[config.mk]
export PLATFORM = ihp-sg13g2
export DESIGN_NAME = mem_port_arbiter
export DESIGN_NICKNAME = d
export VERILOG_FILES = /design/src/rtl/mem_port_arbiter.sv
export SDC_FILE = /design/constraint.sdc
export NUM_CORES = 1
export LEC_CHECK = 0
export BUFFER_PORTS_ARGS = -buffer_cell sg13g2_buf_1
export CAP_MARGIN = 20
export CORE_ASPECT_RATIO = 1.4
export CORE_UTILIZATION = 40
export DETAILED_ROUTE_END_ITERATION = 8
export GPL_TIMING_DRIVEN = 0
export PLACE_DENSITY = 0.76
export SLEW_MARGIN = 25
export SYNTH_ARGS = -nofsm -noshare
export SYNTH_HDL_FRONTEND = slang
export SYNTH_SLANG_ARGS = --single-unit
[constraint.sdc]
create_clock -name clk -period 0.83 [get_ports clk]
set_input_delay 0.0415 -clock clk [delete_from_list [all_inputs] [get_ports clk]]
set_output_delay 0.0415 -clock clk [all_outputs]
set_load 0.05 [all_outputs]
[src/rtl/mem_port_arbiter.sv]
// Two-requester arbiter (CPU data port + aux bus master) for a single-ported data memory.
// Optional performance counters are enabled with `define MEM_ARB_PERF_EN.
module mem_port_arbiter #(
  parameter int ADDR_W         = 16,
  parameter int DATA_W         = 16,
  parameter int MAX_CPU_STREAK = 4
) (
  input  logic              clk,
  input  logic              rst_n,
  input  logic [ADDR_W-1:0] cpu_addr,
  input  logic              cpu_re,
  input  logic              cpu_we,
  input  logic [DATA_W-1:0] cpu_wdata,
  output logic [DATA_W-1:0] cpu_rdata,
  output logic              cpu_stall,
  input  logic              aux_req,
  input  logic              aux_we,
  input  logic [ADDR_W-1:0] aux_addr,
  input  logic [DATA_W-1:0] aux_wdata,
  output logic              aux_gnt,
  output logic [DATA_W-1:0] aux_rdata,
  output logic              aux_rvalid,
  output logic [ADDR_W-1:0] mem_addr,
  output logic              mem_re,
  output logic              mem_we,
  output logic [DATA_W-1:0] mem_wdata,
  input  logic [DATA_W-1:0] mem_rdata
`ifdef MEM_ARB_PERF_EN
  ,
  input  logic              perf_clr,
  output logic [15:0]       cpu_stall_cnt,
  output logic [15:0]       aux_gnt_cnt
`endif
);

  typedef enum logic [1:0] {OWN_NONE = 2'd0, OWN_CPU = 2'd1, OWN_AUX = 2'd2} owner_t;

  localparam logic [3:0] STREAK_MAX = 4'(MAX_CPU_STREAK);

  logic [3:0]        r_streak;
  owner_t            r_rd_owner, w_rd_owner_nxt;
  logic [DATA_W-1:0] r_cpu_rdata, r_aux_rdata;
  logic              w_cpu_act, w_cpu_gnt, w_aux_gnt, w_contested;

  // Grants are gated by rst_n so the memory sees no access while in reset.
  assign w_cpu_act   = cpu_re | cpu_we;
  assign w_contested = w_cpu_act & aux_req;
  assign w_aux_gnt   = rst_n & aux_req & (~w_cpu_act | (r_streak == STREAK_MAX));
  assign w_cpu_gnt   = rst_n & w_cpu_act & ~w_aux_gnt;

  assign cpu_stall = w_cpu_act & ~w_cpu_gnt;
  assign aux_gnt   = w_aux_gnt;

  always_comb begin
    mem_addr       = '0;
    mem_wdata      = '0;
    mem_re         = 1'b0;
    mem_we         = 1'b0;
    w_rd_owner_nxt = OWN_NONE;
    if (w_cpu_gnt) begin
      mem_addr  = cpu_addr;
      mem_wdata = cpu_wdata;
      mem_we    = cpu_we;
      mem_re    = cpu_re & ~cpu_we;  // re+we together counts as a write
      if (cpu_re & ~cpu_we) w_rd_owner_nxt = OWN_CPU;
    end else if (w_aux_gnt) begin
      mem_addr  = aux_addr;
      mem_wdata = aux_wdata;
      mem_we    = aux_we;
      mem_re    = ~aux_we;
      if (!aux_we) w_rd_owner_nxt = OWN_AUX;
    end
  end

  always_ff @(posedge clk or negedge rst_n) begin
    if (!rst_n) begin
      r_streak <= '0;
    end else if (w_aux_gnt) begin
      r_streak <= '0;
    end else if (w_cpu_gnt && w_contested && r_streak < STREAK_MAX) begin
      r_streak <= r_streak + 4'd1;
    end
  end

  always_ff @(posedge clk or negedge rst_n) begin
    if (!rst_n) begin
      r_rd_owner  <= OWN_NONE;
      r_cpu_rdata <= '0;
      r_aux_rdata <= '0;
    end else begin
      r_rd_owner <= w_rd_owner_nxt;
      if (r_rd_owner == OWN_CPU) r_cpu_rdata <= mem_rdata;
      if (r_rd_owner == OWN_AUX) r_aux_rdata <= mem_rdata;
    end
  end

  // Return data passes straight through in the return cycle, then is held.
  assign cpu_rdata  = (r_rd_owner == OWN_CPU) ? mem_rdata : r_cpu_rdata;
  assign aux_rdata  = (r_rd_owner == OWN_AUX) ? mem_rdata : r_aux_rdata;
  assign aux_rvalid = (r_rd_owner == OWN_AUX);

`ifdef MEM_ARB_PERF_EN
  logic [15:0] r_stall_cnt, r_agnt_cnt;

  always_ff @(posedge clk or negedge rst_n) begin
    if (!rst_n) begin
      r_stall_cnt <= '0;
      r_agnt_cnt  <= '0;
    end else if (perf_clr) begin
      r_stall_cnt <= '0;
      r_agnt_cnt  <= '0;
    end else begin
      if (cpu_stall && r_stall_cnt != 16'hFFFF) r_stall_cnt <= r_stall_cnt + 16'd1;
      if (w_aux_gnt && r_agnt_cnt != 16'hFFFF)  r_agnt_cnt  <= r_agnt_cnt + 16'd1;
    end
  end

  assign cpu_stall_cnt = r_stall_cnt;
  assign aux_gnt_cnt   = r_agnt_cnt;
`endif

endmodule

# Word level (Yosys, flattened, before mapping)
# Cells that the tools add are included.
totals:
  latchBits: 0
  ramBits: 0
  wordCells: 42
  output_inout_bits: 69
  rom_bits: 0
  inputBits: 86
  n_memories: 0
  regBits: 38
op_classes:
  n_div: 0
  reduce_logical: 3
  multipliers: 0
  magnitude_cmp: 1
  n_shift: 0
  bitwise: 14
  n_addsub: 1
  n_eq_ne: 3
  n_mux: 16
ops:
  columns: ["op", "n"]
  rows:
  - ["$mux 16", 6]
  - ["$mux 4", 2]
  - ["$and 1x1->1", 7]
  - ["$mux 2", 3]
  - ["$mux 1", 5]
  - ["$not 1->1", 5]
  - ["$add 4x1->4 const B", 1]
  - ["$eq 4x3->1 const B", 1]
  - ["$lt 4x3->1 const B", 1]
  - ["$eq 2x1->1 const B", 1]
  - ["$eq 2x2->1 const B", 1]
  - ["$logic_and 1x1->1", 2]
  - ["$or 1x1->1", 2]
  - ["$reduce_bool 2->1", 1]

# Logic depth before layout (Yosys ltp)
# Gate-level depths: netlist (run 1).
logic_depth:
  word_depth: 10
  mapped_depth: 7
  mapped_depth_nobuf: 4

# Least setup slack after synthesis (run 1)
# No wires, ideal clock.
synth_path:
  kind: "register -> output"
  start: "reg r_streak[0]"
  end: "out mem_addr[0]"
  t_required_ps: 788
  path_buffers: 3
  slack_ps: -313
  path_stages_with_launch: 8
  arrival_ps: 1101
  path_cell_list: "dfrbpq_1 > or2_1 > buf_4 > o21ai_1 > buf_4 > buf_8 > nand3_1 > a21oi_1"
synth_between:
  elab_chain_cells: 6
  elab_cells_between_ends: 7
  cone_classes: "1 x eq/ne; 2 x mux; 4 x bitwise"
synth_lines:
  columns: ["element", "line", "rtl"]
  rows:
  - ["start, declared", "40", "logic [3:0] r_streak;"]
  - ["start signal, assigned", "81", "r_streak <= r_streak + 4'd1;"]
  - ["$eq 4x3->1 (*)", "48", "assign w_aux_gnt = rst_n & aux_req & (~w_cpu_act | (r_streak == STREAK_MAX));"]
  - ["$or 1x1->1 (*)", "48", null]
  - ["$and 1x1->1 (*)", "48", null]
  - ["$not 1->1", "49", "assign w_cpu_gnt = rst_n & w_cpu_act & ~w_aux_gnt;"]
  - ["$and 1x1->1", "49", null]
  - ["$mux 16 (*)", "60", "if (w_cpu_gnt) begin"]
  - ["end, declared", "23", "output logic [ADDR_W-1:0] mem_addr,"]
# Every way passes the cells marked *; elsewhere a longest branch is shown, timed or not.

# Worst setup path in the final report (run 1)
layout_path:
  start: "reg r_streak[0]"
  end: "out mem_addr[10]"
# Same word-level chain as after synthesis.

==> metrics.txt, run 1 <==
worst min path class=input pin to flop; Commonest cells post-synth=nand3_1, dfrbpq_1, a21oi_1; fin cells=476; vias per cell=5.86; drt first pass iters=4; RR Startpoint=r_streak[0]$_DFFE_PN0P_; row cnt=31; routed wl Metal3=6.28 mm; Final Hold Vio Count=0; critical path endpoint category=primary output; WL final=16.0 mm; vias=2789; dpl cells=409; hold endpoint=r_rd_owner[0]$_DFF_PN0_; clock sink count=38; minimum clock period=1.33 ns; yosys warns=1; latest clock arrival within the worst-skew pair=0.23 ns; Reg-to-Reg End=r_rd_owner[1]$_DFF_PN0_; Initial DRC Count=191; H-tree Lvls=3; flops & latches, synth=38; top-count cell post-synth=nand3_1; Rel. slew slack=0.890; Initial Util=0.416; r2r worst-path depth=8; CTS buffer count=9; Final ANT Viol Nets=0; fin util=0.810; initial antenna violation count=0; Seq/Total Area, Yosys=0.444; syn avg cell area=18.1 sq um; final slew viol count=0; Setup WS post-layout=-0.496 ns; max-fanout violation count=0; area leader, netlist=dfrbpq_1; drt drc=0; RSZ-0062 raised after global routing=yes; die area=19000 sq um; Mapped Area=between 4000 and 5000 sq um; CTS Root Cell=buf_4; failing checks=setup timing; clk slew on worst S/H paths=0.04 ns; reg-to-reg slack, setup=-0.30 ns; Max-Cap Viols=0; CTS max path bufs=2; Power Density=between 1500 and 2000 nW/um^2; pre-CTS worst setup slack=-0.643 ns; top layer in use=Metal4; detailed placement HPWL=9.90 mm; startpoint types=flop; Metal2 WL=slightly above 9 mm; die extent in x=between 100 and 150 um; maximum VDD drop=0.0145 V; Final GP Congestion=0.601; Global Route Usage Sum=0.111; Worst Hold Slack=0.0567 ns; Peak Freq=754 MHz; Main synth FF type=dfrbpq_1; final setup vio count=99; LEAKAGE=about 240 nW; share of layout cells above drive strength 1=0.437; Area Growth Syn to Fin=94.4%; I/O pins=155; WHS Path Cells=2; Post-Synthesis Cells=approximately 230; total design power=0.0123 W; IO Port Bufs=153; critical path arrival=1.28 ns; worst-margin pin slew=between 0.2 and 0.3 ns; final worst-path cycle share=1.60; core area=roughly 10000 sq um; post-synth top area share=0.444; vias in the first global route=2825; TritonCTS clock tree=done; tapcell count=0; skew final=0.00829 ns; Die Y-Extent=156 um; aggregate global routing overflow=0; nets=557; startpoint of the worst hold path=cpu_re; CP Data Required Time=~0.79 ns; Ant. Diodes=0; WL Metal4=609 um; global-route wire length before repair=22.5 mm; kind of critical path=flop to primary output; critical path fanouts, max=8; Avg WL per Cell=33.7 um; syn nets=between 300 and 400; Synth cell types=26; outcome=finished with violations; leading post-synthesis cells by cell area=dfrbpq_1, nand3_1, mux2_1, a21oi_1, buf_16; largest net degree at the start of global routing=9
## layer usage
metal | vias up | GRT usage
Metal1 | 1350 | -
Metal2 | 1344 | 0.301
Metal3 | 95 | 0.153
Metal4 | 0 | 0.00609
Metal5 | - | 0
## power breakdown
group | switching, W | total (W) | internal [W]
registers | 0.000214 | 0.00373 | 0.00352
clock network | 0.000469 | 0.000942 | 0.000473
logic | 0.00359 | 0.00768 | 0.00408
total | 0.00428 | 0.0123 | 0.00807
## cell usage in the layout (no fill, tap or decap), types with 2 or more instances in the layout
cell type / n
buf_1: 126
buf_8: 82
nand3_1: 66
a21oi_2: 33
dfrbpq_1: 32
mux2_2: 22
buf_2: 20
buf_16: 19
buf_4: 17
mux2_1: 10
o21ai_1: 7
dfrbpq_2: 6
inv_1: 5
nor2_1: 4
nand2b_2: 3
dlygate4sd2_1: 2
nor2b_1: 2
nand2_1: 2
a21o_1: 2
a21oi_1: 2
## kinds of logic (layout without fill, tap and decap cells)
family,Yosys count,count (layout),share of synthesized area
AO/OA/AOI/OAI,45,45,0.0995
buffers and inverters,30,274,0.129
flip-flops,38,38,0.444
multiplexers,32,32,0.138
AND/OR/NAND/NOR,87,87,0.190
## cell type report
type | count | area, sq um
repair buffers | 229 | 3370
inverters | 5 | 41.7
fillers | 331 | 1920
clock inverters | 2 | 10.9
flip-flops and latches | 38 | 1870
clock buffers | 14 | 167
plain buffers | 24 | 644
multi-input cells | 164 | 2040
## state kept, by name, summed over array words and instances, names as in the netlist
register     cells
r_aux_rdata     16
r_cpu_rdata     16
r_streak         4
r_rd_owner       2
## worst max-delay path, stage by stage, from the launching register on
cell and delay, ns:
dfrbpq_2 0.19, or2_2 0.14, o21ai_1 0.10, buf_4 0.14
buf_8 0.09, buf_16 0.07, nand3_1 0.09, a21oi_2 0.12
buf_8 0.12
## worst max-delay path by stage
stage	from	to	slack, ns	depth (start not counted)
global placement	rst_n	mem_addr[14]	-1.06	5
finish	r_streak[0]$_DFFE_PN0P_	mem_addr[10]	-0.50	8
floorplan	r_streak[0]$_DFFE_PN0P_	r_rd_owner[1]$_DFF_PN0_	-0.16	6
CTS	r_streak[3]$_DFFE_PN0P_	mem_wdata[6]	-0.48	8
detailed placement	rst_n	mem_addr[3]	-0.64	8
global route	r_streak[0]$_DFFE_PN0P_	mem_addr[15]	-0.58	8
## timing repair
action | 4_1_cts | 5_1_grt
setup endpoints to repair | 89 | 100
pin swaps | 24 | 27
gates cloned | 0 | 0
gates resized for setup | 263 | 39
setup buffers | 37 | 31
hold buffers | 1 | 0
hold endpoints to repair | 1 | 0
## stage by stage
stage / cell area [sq um] / TNS [ns]
after global placement: 5610 / -55.50
after CTS: 7860 / -22.81
after floorplan: 4500 / -5.38
final: 8150 / -26.35
after global routing: 8150 / -31.96
after detailed placement: 5780 / -27.09
Note: power is estimated with default switching activity, not from simulation.
==> run 2, diff against run 1 <==
--- a/config.mk
+++ b/config.mk
@@ -13,3 +13,3 @@
 export GPL_TIMING_DRIVEN = 0
-export PLACE_DENSITY = 0.76
+export PLACE_DENSITY = 0.73
 export SLEW_MARGIN = 25
==> constraint.sdc (replaced) <==
create_clock -name clk -period 1.72 [get_ports clk]
set_input_delay 0.172 -clock clk [delete_from_list [all_inputs] [get_ports clk]]
set_output_delay 0.172 -clock clk [all_outputs]
set_load 0.05 [all_outputs]
==> run 2 against run 1 <==
The flow now finishes without violations. First-iteration DRC count is 27% lower. Clock power shrank 60%. Cell count shrank 12%. Worst hold slack better by 0.047 ns. Register-to-register slack better by 0.92 ns. Critical path type unchanged. Sequential power down 53%. Via count fell by 12%.
==> metrics.txt, run 2 (synthesized netlist as in run 1, its figures left out) <==
outcome=complete, no violations (was finished with violations); skew final=0.00229 ns (was 0.00829 ns); latest clock arrival within the worst-skew pair=0.22 ns (was 0.23 ns); CTS buffer count=9 (unchanged); Reg-to-Reg End=r_aux_rdata[2]$_DFF_PN0_ (was r_rd_owner[1]$_DFF_PN0_); hold endpoint=r_rd_owner[1]$_DFF_PN0_ (was r_rd_owner[0]$_DFF_PN0_); fraction of power spent switching nets=0.381 (was 0.346); startpoint types=flop (unchanged); initial antenna violation count=0 (unchanged); Flop pwr share=0.414 (was 0.302); clock share of power=0.089 (was 0.076); maximum VDD drop=0.00382 V (was 0.0145 V); Peak Freq=608 MHz; Max-Cap Viols=0 (unchanged); clk slew on worst S/H paths=0.04 ns (about the same); final worst-path cycle share=0.957; sequential standard cell area=1860 sq um (was 1870 sq um); global-route wire length before repair=17.0 mm (was 22.5 mm); fillcell total=532 (was 331); vias in the first global route=2423 (was 2825); Global Route Usage Sum=0.0805 (was 0.111); Ant. Diodes=0 (unchanged); WHS Path Cells=2 (unchanged); critical path arrival=1.47 ns (was 1.28 ns); RR Startpoint=r_rd_owner[0]$_DFF_PN0_ (was r_streak[0]$_DFFE_PN0P_); Initial DRC Count=140 (was 191); total design power=0.00427 W (was 0.0123 W); startpoint of the worst hold path=aux_we (was cpu_re); worst-margin pin slew=0.255 ns (was 0.275 ns); critical path fanouts, max=8 (unchanged); IO Port Bufs=153 (unchanged); max-fanout violation count=0 (unchanged); detailed placement HPWL=9.68 mm (was 9.90 mm); Final GP Congestion=0.616 (was 0.601); H-tree Lvls=3 (unchanged); row cnt=31 (unchanged); Setup WS post-layout=0.0743 ns (was -0.496 ns); tapcell count=0 (unchanged); Rel. slew slack=0.898 (was 0.890); die area=19000 sq um (unchanged); share of layout cells above drive strength 1=0.179 (was 0.437); clock sink count=38 (unchanged); minimum clock period=~1.6 ns; r2r worst-path depth=5 (was 8); Area after DPL=5480 sq um (was 5780 sq um); CP Data Required Time=1.55 ns (was 0.79 ns); core area=10100 sq um (unchanged); Area Growth Syn to Fin=40.8% (was 94.4%); WL final=11.9 mm (was 16.0 mm); I/O pins=155 (unchanged); worst min path class=input pin to flop (unchanged); largest registers=r_aux_rdata: 16 flops, r_cpu_rdata: 16 flops, r_streak: 4 flops (unchanged); CTS max path bufs=2 (unchanged); largest net degree at the start of global routing=9 (unchanged); kind of critical path=flop to primary output (unchanged); die extent in x=122 um (unchanged); critical path endpoint category=primary output (unchanged); final setup vio count=0 (was 99); CTS Root Cell=buf_4 (unchanged); switching pwr=0.00163 W (was 0.00428 W); most common cell after layout, fill and taps aside=buf_1 (unchanged); Internal Power=0.00265 W (was 0.00807 W); vias per cell=5.81 (was 5.86); Final Hold Vio Count=0 (unchanged); Comb power frac=0.497 (was 0.622); setup TNS=0 ns (was -26.35 ns); Final Cell Area=5910 sq um (was 8150 sq um); Avg WL per Cell=28.3 um (was 33.7 um); TritonCTS clock tree=done (unchanged); Initial Util=0.416 (unchanged); drt first pass iters=4 (unchanged); Final ANT Viol Nets=0 (unchanged); LEAKAGE=308 nW (was 241 nW); drt drc=0 (unchanged); pre-CTS worst setup slack=-0.160 ns (was -0.643 ns); aggregate global routing overflow=0 (unchanged); vias=2441 (was 2789); final slew viol count=0 (unchanged); reg-to-reg slack, setup=0.62 ns (was -0.30 ns); Power Density=723 nW/um^2 (was 1510 nW/um^2); nets=506 (was 557); multi-input logic area=1840 sq um (was 2040 sq um); most frequent cells in the layout=buf_1, nand3_1, dfrbpq_1 (was buf_1, buf_8, nand3_1); fin util=0.587 (was 0.810); Die Y-Extent=156 um (unchanged)
run 2: cell count changes in the layout (fill, tap and decap cells not counted), moves of 2 or more:
cell	change
buf_2	+3
buf_8	-65
a21oi_1	+24
dfrbpq_2	-6
buf_4	+3
nand2b_2	-2
mux2_2	-22
a21oi_2	-24
buf_1	+19
buf_16	-15
mux2_1	+22
dfrbpq_1	+6
nand2b_1	+2
run 2: worst max path at each step:
stage	end	start
after floorplan	mem_addr[0]	r_streak[0]$_DFFE_PN0P_
after global placement	mem_wdata[14]	rst_n
after detailed placement	mem_addr[5]	rst_n
after CTS	mem_addr[4]	r_streak[0]$_DFFE_PN0P_
after global routing	mem_addr[6]	r_streak[0]$_DFFE_PN0P_
final	mem_addr[6]	r_streak[0]$_DFFE_PN0P_
run 2: worst max-delay path, cell delays in order, from the launching register on:
cell and delay, ns:
dfrbpq_1 0.21, or2_1 0.12, buf_4 0.09, o21ai_1 0.11
buf_4 0.15, buf_8 0.08, buf_2 0.12, nand3_1 0.14
a21oi_2 0.13, buf_8 0.11
run 2: layout make-up:
class	instances	area share
multi-input combinational	164	0.312
buffer	25	0.0863
timing repair buffer	177	0.258
inverter	5	0.00492
sequential	38	0.315
clock inverter	2	0.00184
clock buffer	9	0.0221
run 2: through the flow:
| step | hold slack, ns | cells |
|---|---|---|
| finish | 0.103 | 420 |
| floorplan | 0.225 | 232 |
| global route | 0.0848 | 420 |
| global placement | 0.285 | 385 |
| CTS | 0.0930 | 420 |
| detailed placement | 0.288 | 409 |
run 2: power by group through the flow:
| stage | clock network, W | logic [W] | registers, W |
|---|---|---|---|
| finish | 0.000380 | 0.00212 | 0.00177 |
| global route | 0.000422 | 0.00225 | 0.00179 |
| CTS | 0.000384 | 0.00203 | 0.00177 |
| detailed placement | 0 | 0.00200 | 0.00179 |
| global placement | 0 | 0.00194 | 0.00177 |
| floorplan | 0 | 0.00153 | 0.00176 |
run 2: timing repair:
item,in CTS,in global routing
resized for setup,20,50
pin swaps,0,3
setup buffers,0,1
hold buffers,0,0
setup endpoints to repair,22,42
run 2: layer usage:
layer | wire length [um] | track usage | part of all wire | vias to the layer above
Metal4 | 313 | 0 | 0.026 | 0
Metal1 | - | - | - | 1240
Metal3 | 5360 | 0.126 | 0.45 | 64
Metal2 | 6200 | 0.204 | 0.52 | 1137
Metal5 | 0 | 0 | 0 | -
==> run 3, diff against run 2 <==
- CAP_MARGIN: 20 -> not set
- clock period: 1.72 -> 2.11 ns (I/O delays scaled with it)
==> run 3 against run 2 <==
Global-route usage about the same. Routed wire length decreased by 4.5%. Count of clock-buffer cells in the layout unchanged. Largest power group unchanged. Register-to-register slack improved by 0.30 ns. Die area unchanged. Setup slack improved by 0.082 ns. Sequential share of layout area increased by 1.6 points.
==> metrics.txt, run 3 (synthesized netlist as in run 1, its figures left out) <==
minimum clock period=~2 ns; CTS buffer count=9 (unchanged); clk slew on worst S/H paths=0.04 ns (about the same); switching pwr=0.00130 W (was 0.00163 W); most common cell after layout, fill and taps aside=buf_1 (unchanged); share of layout cells above drive strength 1=0.0714 (was 0.179); vias per cell=5.80 (was 5.81); Initial Util=0.416 (unchanged); worst-margin pin slew=0.255 ns (about the same); fraction of power spent switching nets=0.385 (was 0.381); Die Y-Extent=156 um (unchanged); final slew viol count=0 (unchanged); Rel. slew slack=0.898 (about the same); maximum VDD drop=0.00315 V (was 0.00382 V); Ant. Diodes=0 (unchanged); # hold bufs at CTS=0 (unchanged); skew final=0.00243 ns (was 0.00229 ns); Initial DRC Count=162 (was 140); Peak Freq=512 MHz; H-tree Lvls=3 (unchanged); setup TNS=0 ns (unchanged); Setup Buffers After CTS=0 (unchanged); latest clock arrival within the worst-skew pair=0.22 ns (about the same); WL final=11.3 mm (was 11.9 mm); vias in the first global route=2447 (was 2423); largest registers=r_aux_rdata: 16 flops, r_cpu_rdata: 16 flops, r_streak: 4 flops (unchanged); row cnt=31 (unchanged); detailed placement HPWL=9.68 mm (unchanged); outcome=complete, no violations (unchanged); fin cells=420 (unchanged); Final GP Congestion=0.616 (unchanged); global-route wire length before repair=17.0 mm (about the same); Global Route Usage Sum=0.0807 (was 0.0805); drt drc=0 (unchanged); final setup vio count=0 (unchanged); CTS resizes=0 (was 20); pre-CTS worst setup slack=0.152 ns (was -0.160 ns); drt first pass iters=4 (unchanged); clock share of power=0.091 (was 0.089); Avg WL per Cell=27.0 um (was 28.3 um); Final ANT Viol Nets=0 (unchanged); tapcell count=0 (unchanged); vias=2436 (was 2441); aggregate global routing overflow=0 (unchanged); Internal Power=0.00208 W (was 0.00265 W); dpl cells=409 (unchanged); nets=506 (unchanged); kind of critical path=input pin to primary output (was flop to primary output); most frequent cells in the layout=buf_1, nand3_1, dfrbpq_1 (unchanged); die area=19000 sq um (unchanged); Max-Cap Viols=0 (unchanged); core area=10100 sq um (unchanged); die extent in x=122 um (unchanged); critical path endpoint category=primary output (unchanged); initial antenna violation count=0 (unchanged); Flop pwr share=0.427 (was 0.414); CP Data Required Time=1.90 ns (was 1.55 ns); critical path fanouts, max=8 (unchanged); CTS max path bufs=2 (unchanged); final worst-path cycle share=0.926; Setup WS post-layout=0.156 ns (was 0.0743 ns); Power Density=602 nW/um^2 (was 723 nW/um^2); I/O pins=155 (unchanged); IO Port Bufs=153 (unchanged); critical path arrival=1.74 ns (was 1.47 ns); max-fanout violation count=0 (unchanged); RSZ-0062 raised after global routing=no; TritonCTS clock tree=done (unchanged); largest net degree at the start of global routing=9 (unchanged); Area Growth Syn to Fin=34.0% (was 40.8%); startpoint types=input pin (was flop); Final Hold Vio Count=0 (unchanged); total design power=0.00338 W (was 0.00427 W); Comb power frac=0.482 (was 0.497); worst min path class=input pin to flop (unchanged); clock sink count=38 (unchanged); CTS Root Cell=buf_4 (unchanged); Final Cell Area=5620 sq um (was 5910 sq um); LEAKAGE=314 nW (was 308 nW); Area after DPL=5480 sq um (unchanged)
[run 3: cell type report]
type / count / area [sq um]
plain buffers: 25 / 510
clock buffers: 9 / 131
clock inverters: 2 / 10.9
fillers: 566 / 4450
inverters: 5 / 29.0
multi-input cells: 164 / 1790
flip-flops and latches: 38 / 1860
repair buffers: 177 / 1280
[run 3: path summary, 6_finish.rpt]
path | start | endpoint | slack [ns] | cells past startpoint
max in group asynchronous | rst_n | r_aux_rdata[3]$_DFF_PN0_ | 1.25 | 4
min in group asynchronous | rst_n | r_cpu_rdata[4]$_DFF_PN0_ | 0.34 | 2
worst max register to register | r_rd_owner[0]$_DFF_PN0_ | r_aux_rdata[2]$_DFF_PN0_ | 0.92 | 5
worst min-delay path | aux_we | r_rd_owner[1]$_DFF_PN0_ | 0.14 | 2
worst min register to register | r_streak[3]$_DFFE_PN0P_ | r_streak[3]$_DFFE_PN0P_ | 0.30 | 2
worst max-delay path | rst_n | mem_addr[5] | 0.16 | 9
[run 3: routing by layer]
layer	wire length (um)	track usage	vias to the layer above
Metal4	203	0	0
Metal3	5410	0.127	52
Metal5	0	0	-
Metal1	-	-	1242
Metal2	5730	0.204	1142
[run 3: power by group through the flow]
stage | Sequential (W) | Clock (W) | Combinational [W]
after CTS | 0.00144 | 0.000313 | 0.00164
after global placement | 0.00145 | 0 | 0.00158
after detailed placement | 0.00146 | 0 | 0.00163
after floorplan | 0.00143 | 0 | 0.00125
after global routing | 0.00146 | 0.000344 | 0.00174
final | 0.00144 | 0.000309 | 0.00163
[run 3: through the flow]
step | utilization | hold slack [ns]
2_1_floorplan | - | 0.263
3_3_place_gp | 0.527 | 0.285
3_5_place_dp | 0.544 | 0.288
4_1_cts | 0.558 | 0.132
5_1_grt | 0.558 | 0.124
6_report | 0.558 | 0.141
[run 3: worst max-delay path, cell delays in order]
cell and delay, ns:
buf_1 0.05, buf_1 0.16, buf_1 0.24, buf_1 0.24, inv_2 0.10, dlygate4sd2_1 0.25, buf_1 0.15, a21oi_1 0.10
buf_1 0.24
